`src/rtl/vga_timing_gen.sv`:
```
// VGA raster timing: pixel/line counters with registered position, blank and sync outputs.
// Define VGA_FRAME_COUNT_EN to build the completed-frame counter; otherwise frame_count is tied to 0.
module vga_timing_gen #(
  parameter int H_VISIBLE = 640,
  parameter int H_TOTAL   = 800,
  parameter int V_VISIBLE = 480,
  parameter int V_TOTAL   = 525
) (
  input  logic        vga_clk,
  input  logic        reset,
  input  logic        restart,
  output logic [9:0]  DrawX,
  output logic [9:0]  DrawY,
  output logic        blank,
  output logic        hs,
  output logic        vs,
  output logic        frame_start,
  output logic [15:0] frame_count
);

  // Sync pulses sit after a fixed front porch; back porch takes whatever remains of the total.
  localparam logic [9:0] H_LAST   = 10'(H_TOTAL - 1);
  localparam logic [9:0] V_LAST   = 10'(V_TOTAL - 1);
  localparam logic [9:0] H_VIS    = 10'(H_VISIBLE);
  localparam logic [9:0] V_VIS    = 10'(V_VISIBLE);
  localparam logic [9:0] HS_START = 10'(H_VISIBLE + 16);
  localparam logic [9:0] HS_END   = 10'(H_VISIBLE + 16 + 96 - 1);
  localparam logic [9:0] VS_START = 10'(V_VISIBLE + 10);
  localparam logic [9:0] VS_END   = 10'(V_VISIBLE + 10 + 2 - 1);

  logic [9:0] hc_q, hc_d, vc_q, vc_d;
  logic [9:0] drawx_q, drawy_q;
  logic       blank_q, blank_d, hs_q, hs_d, vs_q, vs_d, fs_q, fs_d;
  logic       h_wrap;

  always_comb begin
    h_wrap = (hc_q == H_LAST);
    hc_d   = h_wrap ? 10'd0 : hc_q + 10'd1;
    vc_d   = vc_q;
    if (h_wrap) begin
      vc_d = (vc_q == V_LAST) ? 10'd0 : vc_q + 10'd1;
    end
    if (restart) begin
      hc_d = 10'd0;
      vc_d = 10'd0;
    end
  end

  // Outputs are decoded from the pre-advance counter value so they all describe one position.
  always_comb begin
    blank_d = (hc_q < H_VIS) && (vc_q < V_VIS);
    hs_d    = !((hc_q >= HS_START) && (hc_q <= HS_END));
    vs_d    = !((vc_q >= VS_START) && (vc_q <= VS_END));
    fs_d    = (hc_q == 10'd0) && (vc_q == 10'd0);
  end

  always_ff @(posedge vga_clk or posedge reset) begin
    if (reset) begin
      hc_q    <= 10'd0;
      vc_q    <= 10'd0;
      drawx_q <= 10'd0;
      drawy_q <= 10'd0;
      blank_q <= 1'b0;
      hs_q    <= 1'b1;
      vs_q    <= 1'b1;
      fs_q    <= 1'b0;
    end else begin
      hc_q    <= hc_d;
      vc_q    <= vc_d;
      drawx_q <= hc_q;
      drawy_q <= vc_q;
      blank_q <= blank_d;
      hs_q    <= hs_d;
      vs_q    <= vs_d;
      fs_q    <= fs_d;
    end
  end

  assign DrawX       = drawx_q;
  assign DrawY       = drawy_q;
  assign blank       = blank_q;
  assign hs          = hs_q;
  assign vs          = vs_q;
  assign frame_start = fs_q;

`ifdef VGA_FRAME_COUNT_EN
  // Only the natural end-of-frame wrap counts; a restart landing on it still counts once.
  logic [15:0] fc_q, fc_d;
  logic        frame_wrap;

  always_comb begin
    frame_wrap = h_wrap && (vc_q == V_LAST);
    fc_d       = frame_wrap ? fc_q + 16'd1 : fc_q;
  end

  always_ff @(posedge vga_clk or posedge reset) begin
    if (reset) begin
      fc_q <= 16'd0;
    end else begin
      fc_q <= fc_d;
    end
  end

  assign frame_count = fc_q;
`else
  assign frame_count = 16'd0;
`endif

endmodule

```
`config.mk`:
```
export PLATFORM = ihp-sg13g2
export DESIGN_NAME = vga_timing_gen
export DESIGN_NICKNAME = d
export VERILOG_FILES = /design/src/rtl/vga_timing_gen.sv
export SDC_FILE = /design/constraint.sdc
export NUM_CORES = 1
export LEC_CHECK = 0
export ABC_CLOCK_PERIOD_IN_PS = 1150
export BUFFER_PORTS_ARGS = -buffer_cell sg13g2_buf_2
export CAP_MARGIN = 30
export CELL_PAD_IN_SITES_DETAIL_PLACEMENT = 1
export CELL_PAD_IN_SITES_GLOBAL_PLACEMENT = 2
export CORE_MARGIN = 20
export CORE_UTILIZATION = 34
export CTS_BUF_LIST = sg13g2_buf_4
export CTS_CLUSTER_DIAMETER = 60
export DETAILED_ROUTE_END_ITERATION = 10
export PLACE_DENSITY = 0.88
export SETUP_SLACK_MARGIN = 0.02
export SLEW_MARGIN = 20
export SYNTH_ARGS = -nofsm -noshare
export SYNTH_HDL_FRONTEND = slang
export SYNTH_SLANG_ARGS = --single-unit
```
`constraint.sdc`:
```
create_clock -name vga_clk -period 1.15 [get_ports vga_clk]
set_input_delay 0.115 -clock vga_clk [delete_from_list [all_inputs] [get_ports vga_clk]]
set_output_delay 0.115 -clock vga_clk [all_outputs]
set_load 0.005 [all_outputs]
```
`ihp-sg13g2_excerpts/config.mk`:
```
# Some lines of ihp-sg13g2/config.mk
# A value set with ?= is a default, which the design's own settings replace.
export DONT_USE_CELLS += \
sg13g2_lgcp_1 \
sg13g2_sighold \
sg13g2_slgcp_1 \
sg13g2_dfrbp_2
export CORE_MARGIN ?= 17.5
export PLACE_DENSITY ?= 0.65
export MIN_ROUTING_LAYER    ?= Metal2
export MAX_ROUTING_LAYER    ?= Metal5
```
`ihp-sg13g2_excerpts/tech.lef`:
```
# Some lines of ihp-sg13g2/lef/sg13g2_tech.lef
LAYER Metal2
  TYPE ROUTING ;
  DIRECTION VERTICAL ;
  PITCH 0.48 ;
  WIDTH 0.20 ;
END Metal2
LAYER Metal3
  TYPE ROUTING ;
  DIRECTION HORIZONTAL ;
  PITCH 0.42 ;
  WIDTH 0.20 ;
END Metal3
LAYER Metal4
  TYPE ROUTING ;
  DIRECTION VERTICAL ;
  PITCH 0.48 ;
  WIDTH 0.20 ;
END Metal4
LAYER Metal5
  TYPE ROUTING ;
  DIRECTION HORIZONTAL ;
  PITCH 0.42 ;
  WIDTH 0.20 ;
END Metal5
# Some lines of ihp-sg13g2/lef/sg13g2_stdcell.lef
SITE CoreSite
  CLASS CORE ;
  SIZE 0.48 BY 3.78 ;
END CoreSite
```
`ihp-sg13g2_excerpts/setRC.tcl`:
```
# Some lines of ihp-sg13g2/setRC.tcl
# kohm/um and pF/um, for estimates until the routed wires are extracted.
set_layer_rc -layer Metal2 -resistance 2.53519E-03 -capacitance 1.69121E-04
set_layer_rc -layer Metal3 -resistance 1.54329E-03 -capacitance 1.82832E-04
set_layer_rc -layer Metal4 -resistance 6.31424E-04 -capacitance 1.66454E-04
set_layer_rc -layer Metal5 -resistance 6.84051E-04 -capacitance 8.57431E-05
set_wire_rc -signal -resistance 2.07259E-03 -capacitance 1.73072E-04
set_wire_rc -clock -resistance 2.48603E-03 -capacitance 1.44812E-04
```
`ihp-sg13g2_excerpts/cells.lib`:
```
/* Excerpt of the cell library that the flow read, with its values unchanged. It holds, for a
   selection of cell families, the type with the most total area after synthesis of run 1. Some
   cells of the worst setup path after layout of run 1 are included. Some of that path's arcs have
   their delay table, in full. Where several tables fit an arc's edges, the slowest sets its delay;
   tables that set no delay on this path are left out. Other cells, attributes and tables are
   omitted. */
/* ihp-sg13g2/lib/sg13g2_stdcell_typ_1p20V_25C.lib */
library (sg13g2_stdcell_typ_1p20V_25C) {
  delay_model : table_lookup;
  capacitive_load_unit (1,pf);
  leakage_power_unit : "1pW";
  time_unit : "1ns";
  voltage_unit : "1V";
  nom_temperature : 25;
  nom_voltage : 1.2;
  operating_conditions (sg13g2_stdcell_typ_1p20V_25C) {
    process : 1;
    temperature : 25;
    voltage : 1.2;
  }
  lu_table_template (TIMING_DELAY_7x7ds1) {
    variable_1 : input_net_transition;
    variable_2 : total_output_net_capacitance;
  }
  cell (sg13g2_and4_1) {
    area : 14.5152;
    cell_leakage_power : 151.909;
    pin (X) {
      direction : "output";
      function : "(A*B*C*D)";
      max_capacitance : 0.3;
    }
    pin (A) {
      direction : "input";
      capacitance : 0.00236977;
    }
    pin (B) {
      direction : "input";
      capacitance : 0.00249579;
    }
    pin (C) {
      direction : "input";
      capacitance : 0.00249119;
    }
    pin (D) {
      direction : "input";
      capacitance : 0.00249915;
    }
  }
  cell (sg13g2_buf_1) {
    area : 7.2576;
    cell_leakage_power : 110.317;
    pin (X) {
      direction : "output";
      function : "A";
      max_capacitance : 0.3;
    }
    pin (A) {
      direction : "input";
      capacitance : 0.00226339;
    }
  }
  cell (sg13g2_dfrbpq_1) {
    area : 48.9888;
    cell_leakage_power : 510.516;
    pin (Q) {
      direction : "output";
      function : "IQ";
      max_capacitance : 0.3;
      timing () {
        related_pin : "CLK";
        timing_sense : non_unate;
        timing_type : rising_edge;
        cell_rise (TIMING_DELAY_7x7ds1) {
          index_1 ("0.0186, 0.0966, 0.174, 0.3294, 0.6408, 1.263, 2.5074");
          index_2 ("0.001, 0.0234, 0.039, 0.0648, 0.108, 0.18, 0.3");
          values ( \
            "0.156312, 0.221556, 0.264872, 0.336742, 0.456284, 0.655461, 0.98727", \
            "0.193883, 0.259702, 0.303134, 0.374646, 0.494267, 0.693571, 1.02603", \
            "0.219552, 0.28525, 0.328671, 0.400172, 0.519756, 0.718981, 1.05283", \
            "0.258003, 0.323679, 0.367198, 0.438686, 0.558207, 0.75734, 1.0894", \
            "0.313349, 0.378983, 0.422406, 0.494019, 0.613563, 0.812697, 1.14462", \
            "0.389671, 0.455303, 0.498808, 0.570266, 0.689911, 0.889149, 1.22102", \
            "0.492522, 0.55849, 0.601935, 0.673454, 0.793027, 0.992345, 1.32417" \
          );
        }
      }
    }
    pin (CLK) {
      direction : "input";
      capacitance : 0.00276968;
    }
    pin (D) {
      direction : "input";
      capacitance : 0.00141962;
    }
    pin (RESET_B) {
      direction : "input";
      capacitance : 0.00508666;
    }
    ff (IQ,IQN) {
      clear : "RESET_B'";
      clocked_on : "CLK";
      next_state : "D";
    }
  }
  cell (sg13g2_mux2_1) {
    area : 18.144;
    pin (X) {
      direction : "output";
      function : "(!S*A0)+(S*A1)";
      max_capacitance : 0.3;
      timing () {
        related_pin : "S";
        timing_sense : negative_unate;
        timing_type : combinational;
        when : "(A0 * !A1)";
        cell_fall (TIMING_DELAY_7x7ds1) {
          index_1 ("0.0186, 0.0966, 0.174, 0.3294, 0.6408, 1.263, 2.5074");
          index_2 ("0.001, 0.0234, 0.039, 0.0648, 0.108, 0.18, 0.3");
          values ( \
            "0.138607, 0.204684, 0.240811, 0.299048, 0.395457, 0.555442, 0.821987", \
            "0.171992, 0.237997, 0.274246, 0.332492, 0.428918, 0.58914, 0.855724", \
            "0.193266, 0.259153, 0.295551, 0.353757, 0.450214, 0.610351, 0.876965", \
            "0.223782, 0.289763, 0.326061, 0.384371, 0.480781, 0.640974, 0.90745", \
            "0.268417, 0.334422, 0.370815, 0.429111, 0.525507, 0.685743, 0.952196", \
            "0.330238, 0.396961, 0.433315, 0.491585, 0.588106, 0.748273, 1.01484", \
            "0.412935, 0.481315, 0.517845, 0.576458, 0.672935, 0.833431, 1.0999" \
          );
        }
      }
    }
    pin (A0) {
      direction : "input";
      capacitance : 0.00278055;
    }
    pin (A1) {
      direction : "input";
      capacitance : 0.00288461;
    }
    pin (S) {
      direction : "input";
      capacitance : 0.00505031;
    }
  }
  cell (sg13g2_nand3_1) {
    area : 9.072;
    cell_leakage_power : 87.1848;
    pin (Y) {
      direction : "output";
      function : "!(A*B*C)";
      max_capacitance : 0.3;
    }
    pin (A) {
      direction : "input";
      capacitance : 0.00287977;
    }
    pin (B) {
      direction : "input";
      capacitance : 0.00300949;
    }
    pin (C) {
      direction : "input";
      capacitance : 0.00297917;
    }
  }
  cell (sg13g2_nor2_1) {
    area : 7.2576;
    cell_leakage_power : 82.9235;
    pin (Y) {
      direction : "output";
      function : "!(A+B)";
      max_capacitance : 0.3;
    }
    pin (A) {
      direction : "input";
      capacitance : 0.00304068;
    }
    pin (B) {
      direction : "input";
      capacitance : 0.00291906;
    }
  }
  cell (sg13g2_nor3_2) {
    area : 16.3296;
    pin (Y) {
      direction : "output";
      function : "!(A+B+C)";
      max_capacitance : 0.6;
      timing () {
        related_pin : "A";
        timing_sense : negative_unate;
        timing_type : combinational;
        cell_rise (TIMING_DELAY_7x7ds1) {
          index_1 ("0.0186, 0.0966, 0.174, 0.3294, 0.6408, 1.263, 2.5074");
          index_2 ("0.001, 0.0468, 0.078, 0.1296, 0.216, 0.36, 0.6");
          values ( \
            "0.0698204, 0.274513, 0.411829, 0.638429, 1.01783, 1.65016, 2.70379", \
            "0.0948904, 0.301871, 0.439684, 0.66699, 1.04692, 1.67923, 2.73304", \
            "0.109775, 0.323608, 0.461461, 0.688967, 1.06903, 1.70201, 2.75691", \
            "0.128533, 0.362803, 0.502901, 0.731004, 1.11134, 1.74478, 2.79978", \
            "0.149125, 0.428172, 0.57874, 0.814054, 1.19694, 1.83053, 2.88534", \
            "0.168562, 0.527175, 0.698296, 0.957682, 1.35908, 2.00138, 3.05584", \
            "0.199321, 0.666973, 0.881741, 1.18385, 1.63132, 2.31513, 3.39595" \
          );
        }
      }
    }
    pin (A) {
      direction : "input";
      capacitance : 0.00575969;
    }
    pin (B) {
      direction : "input";
      capacitance : 0.0057518;
    }
    pin (C) {
      direction : "input";
      capacitance : 0.00557185;
    }
  }
}
```
Yosys cells after proc, flatten, opt, wreduce, memory -nomap -nowiden
Cells that the tools add are included.
- order comparisons: 6
- add/sub/neg operators: 2
- muxes and demuxes: 5
- reductions and logical operators: 9
- equality and inequality tests: 2
- operators by type and width (operator ; number):
    10-bit 2-to-1 mux ; 5
    10-bit by 1-bit adder with 10-bit output (second input constant) ; 2
    10-bit equality test (second input constant) ; 2
    10-bit logical NOT ; 2
    10-bit >= comparator (second input constant) ; 1
    10-bit by 9-bit >= comparator with 1-bit output (second input constant) ; 1
    10-bit less-or-equal comparator (second input constant) ; 1
    10-bit by 9-bit less-or-equal comparator with 1-bit output (second input constant) ; 1
    10-bit less-than comparator (second input constant) ; 1
    10-bit by 9-bit less-than comparator with 1-bit output (second input constant) ; 1
    1-bit logical AND ; 4
    1-bit logical NOT ; 2
    2-bit nonzero test ; 1
- flip-flop bits (word level): 44
- word-level logic and storage cells: 32
- input bits: 3

Longest topological paths before layout
Gate-level depths: netlist of run 1.
- depth in word-level cells: 4
- depth in mapped cells: 6
- mapped depth without buffers: 4

Least setup slack after synthesis of run 1
OpenSTA, ideal clock, no wires.
- path kind: register -> register
- start: register hc_q[1]
- end: register vc_q[8]
- clock period less this slack: 1.130 ns
- slack: 0.020 ns
- required time: 1.028 ns
- path buffers: 1
- arrival time: 1.008 ns
- cell stages (with the launch flop): 6
- library setup time: 0.122 ns
- path through: dfrbpq_1 -> nand4_1 -> or4_1 -> buf_4 -> nor3_2 -> mux2_1
- longest elaborated chain between the ends: 2
- RTL lines (item ; RTL line ; source):
    start, declared ; 31 ; logic [9:0] hc_q, hc_d, vc_q, vc_d;
    start signal, assigned ; 59 ; hc_q <= 10'd0;
    start signal, assigned ; 68 ; hc_q <= hc_d;
    10-bit equality test ; 37 ; h_wrap = (hc_q == H_LAST);
    2-bit nonzero test (no source line) ; - ;
    end signal, assigned ; 69 ; vc_q <= vc_d;
    end, declared ; 31 ;
Every way passes these cells.
A chain may end at the register's enable or synchronous reset.

Final worst setup path of run 1
- start: register hc_q[9]
- end: register vc_q[8]
Same word-level chain as after synthesis.

The excerpt's cells in the synthesized netlist of run 1
- cells by type (library cell ; number ; area of all instances (um2)):
    dfrbpq_1 ; 44 ; 2155.5
    buf_1 ; 18 ; 130.6
    nor2_1 ; 16 ; 116.1
    nand3_1 ; 11 ; 99.8
    and4_1 ; 6 ; 87.1
    mux2_1 ; 3 ; 54.4
    nor3_2 ; 1 ; 16.3
    types not in the excerpt (23) ; 80 ; 787.4
    total ; 179 ; 3447.3

Worst setup path after layout of run 1, arc by arc
With extracted wires. A load is pins plus wire; the timer also models wire resistance, so a delay can differ from the table's value at that load.
- path kind: register -> register
- clock arrival at the launching flip-flop: 0.2234 ns
- arcs (library cell ; pins ; edge in and out ; input wire delay (ns) ; input slew (ns) ; fanout ; load capacitance (pF) ; cell delay (ns) ; arrival at the output (ns)):
    dfrbpq_1 ; CLK->Q ; rise->rise ; 0.0000 ; 0.0416 ; 2 ; 0.0108 ; 0.1960 ; 0.4193
    nand3b_1 ; B->Y ; rise->fall ; 0.0001 ; 0.0531 ; 3 ; 0.0152 ; 0.1560 ; 0.5755
    or4_1 ; B->X ; fall->fall ; 0.0002 ; 0.1482 ; 3 ; 0.0191 ; 0.2916 ; 0.8673
    buf_8 ; A->X ; fall->fall ; 0.0003 ; 0.0971 ; 4 ; 0.0188 ; 0.1067 ; 0.9743
    nor3_2 ; A->Y ; fall->rise ; 0.0002 ; 0.0250 ; 1 ; 0.0057 ; 0.0928 ; 1.0673
    mux2_1 ; S->X ; rise->fall ; 0.0000 ; 0.0826 ; 1 ; 0.0046 ; 0.1764 ; 1.2438
- arrival time: 1.2438 ns
- required time: 1.2663 ns
- slack: 0.0225 ns

==> results.sh, run 1 <==
export IMPL_cts_sinks=44
export IMPL_syn_inst=179
export IMPL_portBuffers=26
export IMPL_holdBufCountCts=0
export IMPL_gp_congestion=0.500
export IMPL_syn_avg_cell_area_sq_um=19.3
export IMPL_cts_tree="built"
export IMPL_fin_crit_ns=1.13
export IMPL_slew_violations=0
export IMPL_grt_pass1_wl_um=9550
export IMPL_nWellTaps=0
export IMPL_core_sq_mm=0.00948
export IMPL_grt_antenna_before_repair=0
export IMPL_yosysSeqAreaShare_pct=62.5
export IMPL_post_route_period_util_pct=98.0
export IMPL_grt_max_degree=9
export IMPL_ant_nets=0
export IMPL_dieWidth_um=141
export IMPL_wl_per_cell_um=25.1
export IMPL_arrival_ns=1.24
export IMPL_end_kind="flip-flop"
export IMPL_mostFrequentLayoutCells="dfrbpq_1, buf_1, buf_2"
export IMPL_criticalPathCategory="flip-flop to flip-flop"
export IMPL_hpwl_um=4730
export IMPL_syn_cell_area_sq_mm=0.00345
export IMPL_start_kind="flip-flop"
export IMPL_viasPerCell=5.82
export IMPL_ios=43
export IMPL_clkTransAtPathRegs_ns=0.05
export IMPL_path_max_fanout=4
export IMPL_fin_area_sq_mm=0.00412
export IMPL_clockBufferDepth=2
export IMPL_power_density_mw_per_mm2=692
export IMPL_grt_setup_unrepaired="true"
export IMPL_fill_cells=655
export IMPL_relSlewSlack_pct=90.8
export IMPL_cts_buffers=9
export IMPL_outcome="complete, no violations"
export IMPL_drt_first_pass_iters=4
export IMPL_hold_viol=0
export IMPL_wirelength_um=6330
export IMPL_fin_skew_ns=0.00598
export IMPL_layout_drive_gt1_share_pct=17.1
export IMPL_overflow=0
export IMPL_dieArea_sq_mm=0.0198
export IMPL_hold_depth=3
export IMPL_max_vdd_ir_drop_mv=4.63
export IMPL_reg2reg_depth=5
export IMPL_worst_slew_pin_slew_ns=0.231
export IMPL_leakage_nw=329
export IMPL_drv_cap=0
export IMPL_vias=1466
export IMPL_clk_latency_ns=0.23
export IMPL_grt_pass1_vias=1509
export IMPL_p_total_mw=2.85
export IMPL_drc=0
export IMPL_ys_types=30
export IMPL_reg2reg_slack_ns=0.02
export IMPL_dpl_cell_area_sq_mm=0.00389
export IMPL_mostFrequentLayoutCell="dfrbpq_1"
export IMPL_track_usage_pct=4.44
export IMPL_root_buffer="buf_4"
export IMPL_drt_initial_drc_count=71
export IMPL_fmax_mhz=887
export IMPL_syn_to_final_growth_pct=19.6
export IMPL_hp_class="primary input to flip-flop"
export IMPL_setup_violations=0
export IMPL_fp_row_count=25
export IMPL_required_ns=1.27
export IMPL_htree_num_levels=3
export IMPL_drv_fanout=0
export IMPL_die_h_um=141
export IMPL_ys_warn_count=1
export IMPL_ys_ff_latch=44
export IMPL_start_util_pct=36.4
export IMPL_num_antenna_cells=0
export IMPL_finish_net_count=253
export IMPL_final_core_util_pct=43.5
-- metal layers --
layer | track usage (%) | routed length, um | vias up
Metal5 | 0 | 0 | -
Metal4 | 0 | 231 | 0
Metal3 | 7.30 | 2950 | 37
Metal2 | 10.9 | 3150 | 662
Metal1 | - | - | 767
-- area by class of cell --
type                            count  area, sq um  share of cell area, %
Inverter                            8         43.5                   1.06
Tie cell                           16          116                   2.82
Clock inverter                      4         21.8                  0.528
Multi-Input combinational cell    106         1090                   26.5
Clock buffer                        9          131                   3.17
Timing Repair Buffer               65          562                   13.6
Sequential cell                    44         2160                   52.3
-- sequential cells by signal, indices dropped and copies added (netlist names) --
name and count:
DrawX 10, DrawY 10, blank 1, frame_start 1, hc_q 10, hs 1, vc_q 10, vs 1
-- kinds of logic (layout without fill, tap and decap cells) --
| family | count (synthesis) | after routing | synth area share, % |
|---|---|---|---|
| AOI/OAI and AO/OA | 16 | 16 | 4.47 |
| buffers and inverters | 28 | 86 | 5.74 |
| muxes | 3 | 3 | 1.58 |
| other | 1 | 16 | 0.211 |
| and+or+nand+nor | 81 | 81 | 22.9 |
| DFF | 44 | 44 | 62.5 |
| xor gates and xnor gates | 6 | 6 | 2.53 |
-- through the flow --
stage               hold slack [ns]  worst slack [ns]  setup TNS, ns  cells
floorplan                     0.192            0.0202              0    194
global placement              0.231            0.0646              0    231
detailed placement            0.235            0.0205              0    231
CTS                           0.168            0.0201              0    244
global route                  0.172           -0.0215        -0.0858    252
finish                        0.174            0.0225              0    252
-- final timing paths --
kind | endpoint | start
setup / recovery | vc_q[8] | hc_q[9]
hold / removal | vc_q[9] | restart
setup reg to reg | vc_q[8] | hc_q[9]
hold reg to reg | DrawY[8] | vc_q[8]
max in group asynchronous | DrawX[3] | reset
min in group asynchronous | vc_q[0] | reset
-- cells in the mapped netlist, drive strengths merged --
| cell | n | area share, % |
|---|---|---|
| mux2 | 3 | 1.6 |
| xnor2 | 2 | 0.84 |
| nor2b | 6 | 1.6 |
| a21oi | 7 | 1.8 |
| nor3 | 6 | 1.8 |
| a221oi | 1 | 0.42 |
| inv | 8 | 1.3 |
| or4 | 2 | 0.84 |
| and3 | 1 | 0.37 |
| nand2 | 10 | 2.1 |
| nand2b | 1 | 0.26 |
| nand3 | 11 | 2.9 |
| or2 | 2 | 0.53 |
| nand4 | 6 | 1.9 |
| xor2 | 4 | 1.7 |
| and4 | 6 | 2.5 |
| a22oi | 2 | 0.63 |
| o21ai | 6 | 1.6 |
| nor4 | 5 | 1.9 |
| nand3b | 3 | 1.1 |
| buf | 20 | 4.5 |
| or3 | 2 | 0.74 |
| dfrbpq | 44 | 63 |
| and2 | 4 | 1.1 |
| tielo | 1 | 0.21 |
| nor2 | 16 | 3.4 |
-- worst max-delay path, stage by stage (launching register included) --
cell and delay (ns):
dfrbpq_1 0.20, nand3b_1 0.16, or4_1 0.29, buf_8 0.11
nor3_2 0.09, mux2_1 0.18
-- repair_timing --
item / CTS / global route
endpoints found under the setup margin: 1 / 11
setup buffers: 0 / 8
gates resized for setup: 1 / 2
pin swaps: 0 / 5
-- power breakdown --
group,switching [mW],internal (mW),total (mW)
clock,0.324,0.298,0.622
combinational,0.0659,0.0411,0.107
sequential,0.0124,2.11,2.12
No activity file was read; power rests on OpenSTA's default activity.
==> inputs of run 2 (changes only) <==
Settings changed: PLACE_DENSITY 0.88 to unset, PLACE_DENSITY_LB_ADDON set to 0.05.
==> results.sh, run 2 (synthesized netlist as in run 1, its figures left out) <==
export IMPL_post_route_period_util_pct=94.7
export IMPL_wl_per_cell_um=26.2
export IMPL_hp_class="primary input to flip-flop"
export IMPL_syn_to_final_growth_pct=18.9
export IMPL_grt_max_degree=9
export IMPL_crit_top_cell="buf_2"
export IMPL_gp_congestion=0.523
export IMPL_mostFrequentLayoutCell="dfrbpq_1"
export IMPL_wirelength_um=6600
export IMPL_holdBufCountCts=0
export IMPL_cts_tree="built"
export IMPL_hold_viol=0
export IMPL_drc=0
export IMPL_grt_pass1_vias=1614
export IMPL_overflow=0
export IMPL_grt_antenna_before_repair=0
export IMPL_hpwl_um=4970
export IMPL_clockBufferDepth=2
export IMPL_outcome="complete, no violations"
export IMPL_track_usage_pct=4.82
export IMPL_grt_setup_unrepaired="true"
export IMPL_p_total_mw=2.87
export IMPL_max_vdd_ir_drop_mv=6.05
export IMPL_clk_latency_ns=0.23
export IMPL_portBuffers=26
export IMPL_setup_violations=0
export IMPL_cts_sinks=44
export IMPL_drv_fanout=0
export IMPL_mostFrequentLayoutCells="dfrbpq_1, buf_2, buf_1"
export IMPL_cts_buffers=9
export IMPL_drv_cap=0
export IMPL_whs_ns=0.153
export IMPL_finish_net_count=253
export IMPL_start_kind="flip-flop"
export IMPL_required_ns=1.26
export IMPL_slowest_stage="or4_1"
export IMPL_start_util_pct=36.4
export IMPL_arrival_ns=1.20
export IMPL_leakage_nw=330
export IMPL_slowest_delay_ns=0.24
export IMPL_num_antenna_cells=0
export IMPL_viasPerCell=5.71
export IMPL_fp_row_count=25
export IMPL_power_density_mw_per_mm2=700
export IMPL_end_kind="flip-flop"
export IMPL_fin_skew_ns=0.00973
export IMPL_dieArea_sq_mm=0.0198
export IMPL_grtUsagemetal4_pct=0
export IMPL_htree_num_levels=3
export IMPL_worst_slew_pin_slew_ns=0.219
export IMPL_drt_first_pass_iters=4
export IMPL_layout_drive_gt1_share_pct=18.7
export IMPL_path_cells="nand4_1 -> buf_2 -> or4_1 -> buf_2 -> o21ai_1 -> a21oi_1"
export IMPL_core_sq_mm=0.00948
export IMPL_fmax_mhz=918
export IMPL_use_metal3_pct=7.91
export IMPL_criticalPathCategory="flip-flop to flip-flop"
export IMPL_relSlewSlack_pct=91.3
export IMPL_metal2_usage_pct=11.8
export IMPL_vias=1440
export IMPL_grt_busiest_layer="Metal2"
export IMPL_nWellTaps=0
export IMPL_grt_pass1_wl_um=10600
export IMPL_die_h_um=141
export IMPL_fin_crit_ns=1.09
export IMPL_ios=43
export IMPL_ant_nets=0
export IMPL_dieWidth_um=141
export IMPL_root_buffer="buf_4"
export IMPL_clkTransAtPathRegs_ns=0.05
export IMPL_path_max_fanout=6
export IMPL_drt_initial_drc_count=64
export IMPL_slew_violations=0
-- run 2: layer usage --
layer   wire length [um]  part of all wire (%)  up-vias
Metal3              3130                    47       10
Metal1                 -                     -      768
Metal4                47                  0.71        0
Metal2              3420                    52      662
Metal5                 0                     0        -
-- run 2: layout make-up --
type,count,area [sq um]
timing repair buffer,65,533
multi-input combinational,106,1100
clock inverter,4,21.8
inverter,8,43.5
sequential,44,2160
tie,16,116
clock buffer,9,131
fill,660,5380
-- run 2: critical path: cells and delay by family, from the launching register on --
family,cells,cell delay [ns]
AO/OA/AOI/OAI,2,0.16
buffers and inverters,2,0.25
flip-flops,1,0.19
AND/OR/NAND/NOR,2,0.36
-- run 2: final timing paths --
kind,start,endpoint,slack (ns),cells after the start
max in group asynchronous,reset,vc_q[0],0.60,3
hold reg to reg,vc_q[8],DrawY[8],0.26,0
setup / recovery,hc_q[3],vc_q[1],0.06,6
hold / removal,restart,hc_q[0],0.15,3
min in group asynchronous,reset,vc_q[8],0.26,2
setup reg to reg,hc_q[3],vc_q[1],0.06,6
-- run 2: stage by stage --
step	setup TNS [ns]	worst slack [ns]	area (sq um)	std cells	util, %
global route	-0.0108	-0.00634	4100	252	43.3
global placement	0	0.0206	3880	233	41.0
detailed placement	-0.0256	-0.0247	3880	233	41.0
CTS	0	0.0447	4050	248	42.7
floorplan	0	0.0202	3560	194	-
finish	0	0.0611	4100	252	43.3
-- run 2: report_power, final --
part,internal [mW],switching [mW],total (mW)
logic,0.0399,0.0686,0.109
clock network,0.298,0.341,0.640
registers,2.11,0.0125,2.12
total,2.45,0.422,2.87
-- run 2: repair_timing --
action | CTS | global route
endpoints found under the setup margin | 4 | 12
pin swaps | 1 | 1
gates resized for setup | 1 | 6
setup buffers | 2 | 4
==> inputs of run 3 (changes only) <==
Settings changed: GPL_TIMING_DRIVEN set to 0.
==> results.sh, run 3 (synthesized netlist as in run 1, its figures left out) <==
export IMPL_outcome="complete, no violations"
export IMPL_start_util_pct=36.4
export IMPL_gp_congestion=0.519
export IMPL_grt_pass1_wl_um=11400
export IMPL_dieArea_sq_mm=0.0198
export IMPL_power_density_mw_per_mm2=665
export IMPL_ios=43
export IMPL_wl_per_cell_um=26.5
export IMPL_mostFrequentLayoutCells="buf_1, dfrbpq_1, buf_2"
export IMPL_grt_max_degree=9
export IMPL_end_kind="flip-flop"
export IMPL_viasPerCell=5.66
export IMPL_fin_area_sq_mm=0.00434
export IMPL_required_ns=1.26
export IMPL_vias=1539
export IMPL_core_sq_mm=0.00948
export IMPL_drv_fanout=0
export IMPL_start_kind="flip-flop"
export IMPL_hold_viol=0
export IMPL_max_vdd_ir_drop_mv=8.50
export IMPL_drt_initial_drc_count=77
export IMPL_fill_cells=654
export IMPL_setup_violations=0
export IMPL_slowest_stage="nor4_1"
export IMPL_overflow=0
export IMPL_cts_sinks=44
export IMPL_drc=0
export IMPL_htree_num_levels=3
export IMPL_dieWidth_um=141
export IMPL_crit_start="vc_q[4]"
export IMPL_num_antenna_cells=0
export IMPL_area_sequential_sq_mm=0.00217
export IMPL_mostFrequentLayoutCell="buf_1"
export IMPL_relSlewSlack_pct=90.8
export IMPL_grt_antenna_before_repair=0
export IMPL_die_h_um=141
export IMPL_hp_start="restart"
export IMPL_drv_cap=0
export IMPL_arrival_ns=1.23
export IMPL_timing_rr_start="vc_q[4]"
export IMPL_clockBufferDepth=2
export IMPL_holdBufCountCts=0
export IMPL_syn_to_final_growth_pct=25.8
export IMPL_slew_violations=0
export IMPL_fin_skew_ns=0.00749
export IMPL_fmax_mhz=894
export IMPL_multiInputGateArea_sq_mm=0.00110
export IMPL_setup_slack_ns=0.0308
export IMPL_ant_nets=0
export IMPL_cts_buffers=9
export IMPL_cts_tree="built"
export IMPL_portBuffers=26
export IMPL_critPathBufInv=2
export IMPL_nWellTaps=0
export IMPL_setup_tns_final_ns=0
export IMPL_criticalPathCategory="flip-flop to flip-flop"
export IMPL_leakage_nw=316
export IMPL_path_cells="buf_1 -> nor4_1 -> nand4_1 -> buf_2 -> nand2_1 -> o21ai_1"
export IMPL_clk_latency_ns=0.23
export IMPL_post_route_period_util_pct=97.3
export IMPL_drt_first_pass_iters=4
export IMPL_grt_pass1_vias=1666
export IMPL_layout_drive_gt1_share_pct=22.1
export IMPL_placed_cells=234
export IMPL_clkTransAtPathRegs_ns=0.05
export IMPL_dpl_cell_area_sq_mm=0.00389
export IMPL_hp_class="primary input to flip-flop"
export IMPL_root_buffer="buf_4"
export IMPL_track_usage_pct=5.30
export IMPL_crit_family="simple AND/OR/NAND/NOR gates"
export IMPL_whs_ns=0.131
export IMPL_slowest_delay_ns=0.24
export IMPL_fin_crit_ns=1.12
export IMPL_path_max_fanout=8
export IMPL_worst_slew_pin_slew_ns=0.231
export IMPL_dp_worst_setup_slack_ns=-0.257
export IMPL_finish_net_count=273
export IMPL_fp_row_count=25
export IMPL_grt_setup_unrepaired="true"
export IMPL_wirelength_um=7220
export IMPL_fin_cells=272
export IMPL_hpwl_um=5030
==> run 3: cell count changes in the layout (fill, tap and decap cells not counted), sizes merged <==
cell / delta
buf: +20
==> run 3: layout make-up <==
class                      instances  share of cell area (%)
buffer                            20                    3.77
inverter                           8                    1.13
sequential                        44                    50.1
clock inverter                     4                   0.502
timing repair buffer              65                    13.4
clock buffer                       9                    3.01
tie                               16                    2.68
multi-input combinational        106                    25.4
==> run 3: power breakdown <==
group	switching [mW]	internal, mW	total [mW]
Clock	0.340	0.298	0.638
Combinational	0.0732	0.0458	0.119
Sequential	0.0126	2.11	2.13
Total	0.426	2.46	2.88
==> run 3: final timing paths <==
check | end | slack (ns) | cells after the start
max | vc_q[3] | 0.03 | 6
min | vc_q[5] | 0.13 | 3
max reg2reg | vc_q[3] | 0.03 | 6
min reg2reg | DrawX[4] | 0.22 | 0
max in group asynchronous | vc_q[3] | 0.34 | 5
min in group asynchronous | vc_q[9] | 0.25 | 3
==> run 3: timing repair <==
item / 4_1_cts / 5_1_grt
hold endpoints to repair: 0 / 0
setup endpoints to repair: 11 / 13
gates cloned: 0 / 0
setup buffers: 17 / 9
resized for setup: 17 / 11
pin swaps: 7 / 11
==> run 3: metal layers <==
metal,wire [um],share of wire [%],up-vias,global-route usage (%)
Metal2,3890,54,709,13.8
Metal3,3250,45,12,8.14
Metal4,71,0.98,0,0
Metal1,-,-,818,-
Metal5,0,0,-,0
==> run 3: worst reg2reg max path, stage delays in order (launching register included) <==
cell and delay [ns]:
dfrbpq_1 0.18, buf_1 0.14, nor4_1 0.24, nand4_1 0.17
buf_2 0.12, nand2_1 0.08, o21ai_1 0.08
==> run 3: stage by stage <==
stage / power [mW] / util (%)
floorplan: 2.21 / -
global placement: 2.25 / 40.0
detailed placement: 2.26 / 41.1
CTS: 2.90 / 44.7
global route: 2.98 / 45.7
finish: 2.88 / 45.7
